[src/rtl/mc_control.sv]
// Multi-cycle MIPS control unit: Moore FSM driving the datapath selects, with a
// bounded wait on unified memory and a sticky fault code latched on entry to HALT.
module mc_control #(
  parameter int TIMEOUT = 16
) (
  input  logic       clock,
  input  logic       reset,
  input  logic [5:0] opcode,
  input  logic [5:0] funct,
  input  logic       zero,
  input  logic       mem_ready,
  output logic       PCWrite,
  output logic       PCWriteCond,
  output logic       PCWriteCondNe,
  output logic       IorD,
  output logic       MemRead,
  output logic       MemWrite,
  output logic       IRWrite,
  output logic       MemtoReg,
  output logic       RegWrite,
  output logic       ALUSrcA,
  output logic       instr_done,
  output logic [1:0] RegDst,
  output logic [1:0] ALUSrcB,
  output logic [1:0] PCSource,
  output logic [1:0] fault,
  output logic [2:0] ALUOp,
  output logic [3:0] state
);

  localparam int CW = $clog2(TIMEOUT + 1);

  typedef enum logic [3:0] {
    RESET_WAIT = 4'd0,  FETCH  = 4'd1,  DECODE = 4'd2,  MEMADR = 4'd3,
    MEMRD      = 4'd4,  MEMWB  = 4'd5,  MEMWR  = 4'd6,  EXEC_R = 4'd7,
    RWB        = 4'd8,  BRANCH = 4'd9,  JUMP   = 4'd10, JAL    = 4'd11,
    JR         = 4'd12, EXEC_I = 4'd13, IWB    = 4'd14, HALT   = 4'd15
  } state_t;

  state_t        state_q, state_d;
  logic [1:0]    fault_q, fault_d;
  logic [CW-1:0] wait_cnt;
  logic          waiting;

  // The branch condition is resolved in the datapath, not here.
  logic unused_zero;
  assign unused_zero = zero;

  assign state = state_q;
  assign fault = fault_q;

  always_ff @(posedge clock or posedge reset) begin
    if (reset) begin
      state_q  <= RESET_WAIT;
      fault_q  <= 2'd0;
      wait_cnt <= '0;
    end else begin
      state_q <= state_d;
      fault_q <= fault_d;
      if (state_d != state_q)
        wait_cnt <= '0;
      else if (waiting && !mem_ready)
        wait_cnt <= wait_cnt + 1'b1;
    end
  end

  always_comb begin
    state_d       = state_q;
    fault_d       = fault_q;
    waiting       = 1'b0;
    PCWrite       = 1'b0;
    PCWriteCond   = 1'b0;
    PCWriteCondNe = 1'b0;
    IorD          = 1'b0;
    MemRead       = 1'b0;
    MemWrite      = 1'b0;
    IRWrite       = 1'b0;
    MemtoReg      = 1'b0;
    RegWrite      = 1'b0;
    ALUSrcA       = 1'b0;
    instr_done    = 1'b0;
    RegDst        = 2'd0;
    ALUSrcB       = 2'd0;
    PCSource      = 2'd0;
    ALUOp         = 3'b000;
    case (state_q)
      RESET_WAIT: state_d = FETCH;
      FETCH: begin
        waiting = 1'b1;
        MemRead = 1'b1;
        ALUSrcB = 2'd1;
        IRWrite = mem_ready;
        PCWrite = mem_ready;
        if (mem_ready) state_d = DECODE;
      end
      DECODE: begin
        ALUSrcB = 2'd3;
        case (opcode)
          6'b100011, 6'b101011: state_d = MEMADR;
          6'b000000:            state_d = (funct == 6'b001000) ? JR : EXEC_R;
          6'b000100, 6'b000101: state_d = BRANCH;
          6'b000010:            state_d = JUMP;
          6'b000011:            state_d = JAL;
          6'b001000, 6'b001100, 6'b001101,
          6'b001110, 6'b001010, 6'b001111: state_d = EXEC_I;
          default: begin
            state_d = HALT;
            fault_d = 2'd1;
          end
        endcase
      end
      MEMADR: begin
        ALUSrcA = 1'b1;
        ALUSrcB = 2'd2;
        state_d = (opcode == 6'b100011) ? MEMRD : MEMWR;
      end
      MEMRD: begin
        waiting = 1'b1;
        MemRead = 1'b1;
        IorD    = 1'b1;
        if (mem_ready) state_d = MEMWB;
      end
      MEMWB: begin
        MemtoReg   = 1'b1;
        RegWrite   = 1'b1;
        instr_done = 1'b1;
        state_d    = FETCH;
      end
      MEMWR: begin
        waiting    = 1'b1;
        MemWrite   = 1'b1;
        IorD       = 1'b1;
        instr_done = mem_ready;
        if (mem_ready) state_d = FETCH;
      end
      EXEC_R: begin
        ALUSrcA = 1'b1;
        ALUOp   = 3'b010;
        state_d = RWB;
      end
      RWB: begin
        RegDst     = 2'd1;
        RegWrite   = 1'b1;
        instr_done = 1'b1;
        state_d    = FETCH;
      end
      BRANCH: begin
        ALUSrcA       = 1'b1;
        ALUOp         = 3'b001;
        PCSource      = 2'd1;
        PCWriteCond   = (opcode == 6'b000100);
        PCWriteCondNe = (opcode == 6'b000101);
        instr_done    = 1'b1;
        state_d       = FETCH;
      end
      JUMP: begin
        PCWrite    = 1'b1;
        PCSource   = 2'd2;
        instr_done = 1'b1;
        state_d    = FETCH;
      end
      JAL: begin
        PCWrite    = 1'b1;
        PCSource   = 2'd2;
        RegDst     = 2'd2;
        RegWrite   = 1'b1;
        instr_done = 1'b1;
        state_d    = FETCH;
      end
      JR: begin
        PCWrite    = 1'b1;
        PCSource   = 2'd3;
        instr_done = 1'b1;
        state_d    = FETCH;
      end
      EXEC_I: begin
        ALUSrcA = 1'b1;
        ALUSrcB = 2'd2;
        case (opcode)
          6'b001100: ALUOp = 3'b011;
          6'b001101: ALUOp = 3'b100;
          6'b001110: ALUOp = 3'b101;
          6'b001010: ALUOp = 3'b110;
          6'b001111: ALUOp = 3'b111;
          default:   ALUOp = 3'b000;
        endcase
        state_d = IWB;
      end
      IWB: begin
        RegWrite   = 1'b1;
        instr_done = 1'b1;
        state_d    = FETCH;
      end
      HALT: state_d = HALT;
      default: state_d = HALT;
    endcase
    // A stalled access past the budget overrides whatever the state chose.
    if (waiting && !mem_ready && wait_cnt == CW'(TIMEOUT - 1)) begin
      state_d = HALT;
      fault_d = 2'd2;
    end
  end

endmodule

[config.mk]
export PLATFORM = ihp-sg13g2
export DESIGN_NAME = mc_control
export DESIGN_NICKNAME = d
export VERILOG_FILES = /design/src/rtl/mc_control.sv
export SDC_FILE = /design/constraint.sdc
export NUM_CORES = 1
export LEC_CHECK = 0
export BUFFER_PORTS_ARGS = -buffer_cell sg13g2_buf_4
export CORE_MARGIN = 20
export CORE_UTILIZATION = 49
export CTS_BUF_LIST = sg13g2_buf_8
export CTS_CLUSTER_DIAMETER = 100
export DETAILED_ROUTE_END_ITERATION = 8
export PLACE_DENSITY = 0.79
export SLEW_MARGIN = 20
export SYNTH_ARGS = -nofsm -noshare
export SYNTH_HDL_FRONTEND = slang
export SYNTH_SLANG_ARGS = --single-unit
[constraint.sdc]
create_clock -name clock -period 1.29 [get_ports clock]
set_input_delay 0 -clock clock [delete_from_list [all_inputs] [get_ports clock]]
set_output_delay 0 -clock clock [all_outputs]
set_load 0.005 [all_outputs]
==> results by group, run 1 <==
Run status
  – Status: finished with violations
  – Failing checks: negative setup slack

Setup path
  – CP Capture Type: register
  – Critical Path AT: 1.30 ns
  – Worst path required time: 1.29 ns
  – Setup Crit Path Kind: reg -> reg
  – CP Launch Type: register
  – CP max FO: 7

Synth
  – Syn_nets: 194
  – Prevailing post-synth register cell: dfrbpq_1
  – Synth Register Bits: 11
  – Yosys warnings: 1
  – Average cell area after synthesis: 12.16 µm²
  – Top cell type's share of synthesized area: 24.90%
  – Mapped cell area: 0.002165 mm²
  – Post-synthesis sequential area ratio: 24.90%
  – Ranking of synthesized cells by area: dfrbpq_1, nor2_1, o21ai_1
  – Cell taking the most area after synthesis: dfrbpq_1
  – Post-Syn Instances: 178
  – Library cells used by synthesis: 32

Clock network
  – Clock insertion delay at the later pin of the skew report: 0.12 ns
  – CTS Hold Bufs: 0
  – Total CTS buffers: 3
  – CTS tree: built
  – Clk sinks: 11
  – Root Buffer Master: buf_8
  – Clock transition at the registers of the reported paths: 0.03 ns
  – # H-tree levels: 1
  – Clk buf depth: 2

Timing
  – Final hold violations: 0
  – Skew final: 0.0008020 ns
  – Max-slew violation count: 0
  – Max-fanout violation count: 0
  – Unrepaired setup endpoints after global routing: true
  – Worst Tran Pin Value: 0.2390 ns
  – Final setup vio count: 1
  – PnR worst setup slack: -0.002134 ns
  – Slew HR: 90.47%
  – Final hold slack: 0.1308 ns
  – Final min period: 1.292 ns
  – FMAX: 773.9 MHz
  – Period utilization: 100.2%

Floorplanning
  – Core area: 0.004006 mm²
  – Die H: 106.5 µm
  – Die width: 106.5 µm
  – # rows: 16
  – Well tap count: 0
  – I/O Pins: 42
  – Initial Util: 54.03%
  – Die area: 0.01133 mm²

Flow run
  – Max cap viols: 0

Drt
  – Final ANT Viol Nets: 0
  – Wire length on Metal2: 3059 µm
  – Metal3 WL: 2280 µm
  – Metal4 routed WL: 357 µm
  – DR DRC count: 0
  – DR WL/cell: 22.88 µm
  – Post-Route WL: 5696 µm
  – DRT iter0 DRCs: 92
  – DRT Pass-1 Iters: 4
  – Drt via density: 6.040
  – DR vias: 1504

Final layout
  – Final Non-Filler Cells: 249
  – P&R area growth vs syn: 39.06%
  – Final Util: 75.14%
  – Share of layout cells above drive strength 1: 25.30%
  – Antenna Cells: 0
  – Filler instances: 194
  – Layout Nets: 266

Placement
  – Post-Place Setup Slack: -0.01023 ns
  – # port buffers: 40
  – HPWL after DPL: 4649 µm
  – Placer Congestion: 0.5670
  – DP Cell Count: 236

Global route
  – Largest net degree at the start of global routing: 9
  – Global-route wire length before repair: 9295 µm
  – Vias in the first global route: 1491
  – Total Routing Usage GR: 7.332%
  – Initial antenna violation count: 0
  – Grt total ovfl: 0

Min path
  – Hold Crit Class: in -> async

Power and ir drop
  – Power per cell area: 812.9 mW/mm²
  – Pleak: 85.85 nW
  – Max rail drop VDD: 7982 µV
worst max-delay path, stage by stage (launching register included):
cell and delay, ns:
dfrbpq_2 0.20, buf_8 0.08, nand2b_1 0.07, o21ai_1 0.08, and2_1 0.10, or3_1 0.18, or3_1 0.16, a221oi_1 0.17
mux2_1 0.14
Yosys cell counts (all sizes together) (5+ instances only):
cell / number
nor4: 5
o21ai: 14
nor2b: 6
nor2: 21
inv: 13
nand2b: 10
a221oi: 5
xnor2: 5
buf: 9
and2: 12
dfrbpq: 11
nand3: 9
a21oi: 13
or2: 7
nand2: 15
cell type report:
class | count | area (µm²) | area share [%]
sequential | 11 | 547.9 | 18.20
clock buffer | 3 | 70.76 | 2.351
clock inverter | 1 | 5.443 | 0.1808
timing repair buffer | 76 | 878.2 | 29.17
inverter | 13 | 72.58 | 2.411
multi-input combinational | 145 | 1435 | 47.68
report_power, final:
part	internal, mW	switching [mW]
Sequential	0.612	0.0703
Combinational	0.766	0.739
Clock	0.174	0.0855
layer usage:
| layer | track usage, % | vias to the layer above | part of all wire, % |
|---|---|---|---|
| Metal5 | 0 | - | 0 |
| Metal2 | 19.83 | 668 | 54 |
| Metal1 | - | 766 | - |
| Metal4 | 0.04378 | 0 | 6.3 |
| Metal3 | 10.65 | 70 | 40 |
through the flow:
step	instance area [µm²]	TNS [ns]	total power, mW
global placement	2836	0	2.059
CTS	2947	0	2.399
floorplan	2165	0	1.456
detailed placement	2836	-0.03691	2.100
finish	3010	-0.002134	2.447
global route	3010	-0.1762	2.620
cells in the final DEF (no fill, tap or decap), types with 6 or more instances in the layout:
cell type	synthesis	layout
or2_1	7	7
a21oi_1	11	10
buf_1	4	30
nand2_1	15	15
buf_4	1	42
and2_1	12	12
dfrbpq_1	11	6
nand3_1	9	9
nand2b_1	10	10
nor2_1	20	20
o21ai_1	14	14
inv_1	12	13
path summary, 6_finish.rpt:
path	endpoint	cells after the start	slack, ns	startpoint
hold / removal	fault[1]$_DFFE_PP0P_	2	0.13	reset
setup / recovery	wait_cnt[0]$_DFFE_PP0P_	8	-0.002	state[0]$_DFF_PP0_
max in group asynchronous	wait_cnt[1]$_DFFE_PP0P_	3	0.85	reset
hold reg to reg	fault[1]$_DFFE_PP0P_	1	0.31	fault[1]$_DFFE_PP0P_
min in group clock	fault[0]$_DFFE_PP0P_	5	0.22	opcode[1]
setup reg to reg	wait_cnt[0]$_DFFE_PP0P_	8	-0.002	state[0]$_DFF_PP0_
cells by family (layout without fill, tap and decap cells):
logic type,count (synthesis),after routing,share of synthesized area (%)
simple gates,99,99,42.08
mux,2,2,1.677
compound gates,39,39,18.94
buf+inv,22,93,9.053
xor+xnor,5,5,3.353
flops,11,11,24.90
sequential cells by signal, summed over array words and instances (netlist names):
| name | cells |
|---|---|
| state | 4 |
| wait_cnt | 5 |
| fault | 2 |
what timing repair did:
| action | 4_1_cts | 5_1_grt |
|---|---|---|
| pin swaps | 2 | 9 |
| setup endpoints to repair | 5 | 6 |
| setup buffers | 3 | 6 |
| resized for setup | 5 | 6 |
No activity file was read; power rests on OpenSTA's default activity.
==> run 2, diff against run 1 <==
BUFFER_PORTS_ARGS = -buffer_cell sg13g2_buf_2   (was -buffer_cell sg13g2_buf_4)
CORE_UTILIZATION = 48   (was 49)
CTS_BUF_LIST = sg13g2_buf_4 sg13g2_buf_8 sg13g2_buf_16   (was sg13g2_buf_8)
PLACE_DENSITY = 0.77   (was 0.79)
==> results by group, run 2 (same netlist as run 1, synthesis figures left out) <==
Final layout
  – Max reg flops: 5 (unchanged)
  – Top reg by flops: wait_cnt
  – P&R area growth vs syn: 26.66%
  – Commonest cells after routing, fill and taps aside: buf_2, buf_1, nor2_1, nand2_1, o21ai_1
  – Final Non-Filler Cells: 245 (-1.6%)
  – Final Util: 63.94% (-11 points)
  – Commonest non-fill, non-tap cell in the layout: buf_2
  – Antenna Cells: 0 (unchanged)
  – Layout Nets: 262 (-1.5%)
  – Share of layout cells above drive strength 1: 26.94% (+1.6 points)
  – Post-route cell area: 0.002742 mm² (-8.9%)

Setup path
  – Critical Path AT: 1.29 ns (about the same)
  – Setup Crit Path Kind: reg -> reg
  – CP Launch Type: register
  – CP max FO: 5 (-2)
  – CP peak stage delay: 0.23 ns (+0.03 ns)
  – CP delay by family, top: simple AND/OR/NAND/NOR gates
  – Cell count along the critical path: 8 (unchanged)
  – Most used cell, CP: a21oi_2
  – Worst path required time: 1.34 ns (+0.05 ns)
  – Worst reg2reg endpoint: wait_cnt[2]$_DFFE_PP0P_
  – CP Capture Type: register
  – Worst r2r src: state[0]$_DFF_PP0_
  – Buf/Inv on CP: 1 (unchanged)
  – Worst path cell trace: nor2b_2 -> a21oi_2 -> nor4_2 -> or3_1 -> o21ai_1 -> buf_1 -> a21oi_2 -> and2_1
  – Slowest library cell on the worst path: dfrbpq_2
  – R2R Setup Slk: 0.05 ns (+0.05 ns)
  – Worst R2R Path Depth: 8 (unchanged)
  – CP startpoint: state[0]$_DFF_PP0_

Drt
  – DR WL/cell: 22.24 µm (-2.8%)
  – Drt via density: 5.996 (-0.73%)
  – DRT Pass-1 Iters: 4 (unchanged)
  – Final ANT Viol Nets: 0 (unchanged)
  – DR vias: 1469 (-2.3%)
  – Post-Route WL: 5448 µm (-4.4%)
  – DR DRC count: 0 (unchanged)
  – DRT iter0 DRCs: 129 (+40%)

Flow run
  – Max cap viols: 0 (unchanged)

Timing
  – PnR worst setup slack: 0.04926 ns (+0.05140 ns)
  – Unrepaired setup endpoints after global routing: true
  – Slew HR: 91.74% (+1.3 points)
  – Worst Tran Pin Value: 0.2071 ns (-0.03192 ns)
  – Period utilization: 96.18% (-4.0 points)
  – Skew final: 0.0005742 ns (-0.0002278 ns)
  – FMAX: 806.0 MHz (+4.1%)
  – Final min period: 1.241 ns (-0.05140 ns)
  – Total negative setup slack: 0 ns (+0.002134 ns)
  – Final hold violations: 0 (unchanged)
  – Max-slew violation count: 0 (unchanged)
  – Final hold slack: 0.1479 ns (+0.01712 ns)
  – Max-fanout violation count: 0 (unchanged)
  – Final setup vio count: 0 (-1)

Floorplanning
  – Die width: 107.2 µm (+0.65%)
  – Die area: 0.01148 mm² (+1.3%)
  – Die H: 107.2 µm (+0.65%)
  – Initial Util: 50.49% (-3.5 points)
  – Core area: 0.004287 mm² (+7.0%)
  – # rows: 17 (+1)
  – Well tap count: 0 (unchanged)
  – I/O Pins: 42 (unchanged)

Clock network
  – # H-tree levels: 1 (unchanged)
  – CTS tree: built
  – CTS Hold Bufs: 0 (unchanged)
  – Root Buffer Master: buf_4
  – Clock transition at the registers of the reported paths: 0.04 ns (about the same)
  – Total CTS buffers: 3 (unchanged)
  – Clock insertion delay at the later pin of the skew report: 0.17 ns (+0.05 ns)
  – Clk buf depth: 2 (unchanged)
  – Clk sinks: 11 (unchanged)

Power and ir drop
  – Power per cell area: 797.6 mW/mm² (-1.9%)
  – Max rail drop VDD: 9603 µV (+20%)
  – Pwr Total: 2.187 mW (-11%)
  – Pleak: 112.5 nW (+31%)

Placement
  – Post-Place Setup Slack: -0.01122 ns (-0.0009882 ns)
  – HPWL after DPL: 4621 µm (-0.59%)
  – DP Cell Count: 236 (unchanged)
  – Dpl cell area: 0.002602 mm² (-8.3%)
  – # port buffers: 40 (unchanged)
  – Placer Congestion: 0.5516 (-2.7%)

Global route
  – Largest net degree at the start of global routing: 9 (unchanged)
  – Total Routing Usage GR: 7.008% (-0.32 points)
  – Initial antenna violation count: 0 (unchanged)
  – Vias in the first global route: 1500 (+0.60%)
  – Grt total ovfl: 0 (unchanged)
  – Global-route wire length before repair: 8985 µm (-3.3%)

Min path
  – Hold Crit Class: in -> async

Run status
  – Status: completed
-- run 2: changes by cell type in the layout (fill, tap and decap cells not counted) --
cell / previous run / this run
nor4_2: 2 / 3
nor4_1: 3 / 2
dfrbpq_2: 5 / 4
inv_1: 13 / 12
buf_8: 4 / 1
buf_1: 30 / 25
nor2_2: 1 / 2
buf_2: 3 / 46
dfrbpq_1: 6 / 7
buf_4: 42 / 3
inv_2: 1 / 2
nor2_1: 20 / 19
-- run 2: layer usage --
metal / vias up / wire (µm) / part of all wire, % / global-route usage (%)
Metal1: 757 / - / - / -
Metal2: 660 / 2782 / 51 / 18.10
Metal4: 0 / 238 / 4.4 / 0
Metal3: 52 / 2427 / 45 / 10.84
Metal5: - / 0 / 0 / 0
-- run 2: worst max path at each step --
| stage | to |
|---|---|
| 6_report | wait_cnt[2]$_DFFE_PP0P_ |
| 5_1_grt | wait_cnt[2]$_DFFE_PP0P_ |
| 4_1_cts | wait_cnt[0]$_DFFE_PP0P_ |
| 3_5_place_dp | wait_cnt[2]$_DFFE_PP0P_ |
| 3_3_place_gp | wait_cnt[0]$_DFFE_PP0P_ |
| 2_1_floorplan | wait_cnt[0]$_DFFE_PP0P_ |
-- run 2: cell type report --
type                    instances  area [µm²]
multi-input cells             145        1450
clock buffers                   3       43.55
inverters                      13       74.39
flip-flops and latches         11       546.1
clock inverters                 1       5.443
repair buffers                 72       622.3
fillers                       236        1546
-- run 2: worst reg2reg max path, delay by kind of cell, from the launching register on --
family | cells | stage delay, ns
buf+inv | 1 | 0.09
compound gates | 3 | 0.26
simple gates | 4 | 0.55
flops | 1 | 0.23
-- run 2: what timing repair did --
item,in CTS,in global routing
endpoints found under the hold margin,0,0
setup buffers,0,5
resized for setup,1,14
pin swaps,2,7
setup endpoints to repair,5,7
-- run 2: power breakdown --
group / switching (mW) / total, mW / internal, mW
logic: 0.724 / 1.34 / 0.618
registers: 0.0771 / 0.687 / 0.610
clock network: 0.0693 / 0.157 / 0.0877
total: 0.871 / 2.19 / 1.32
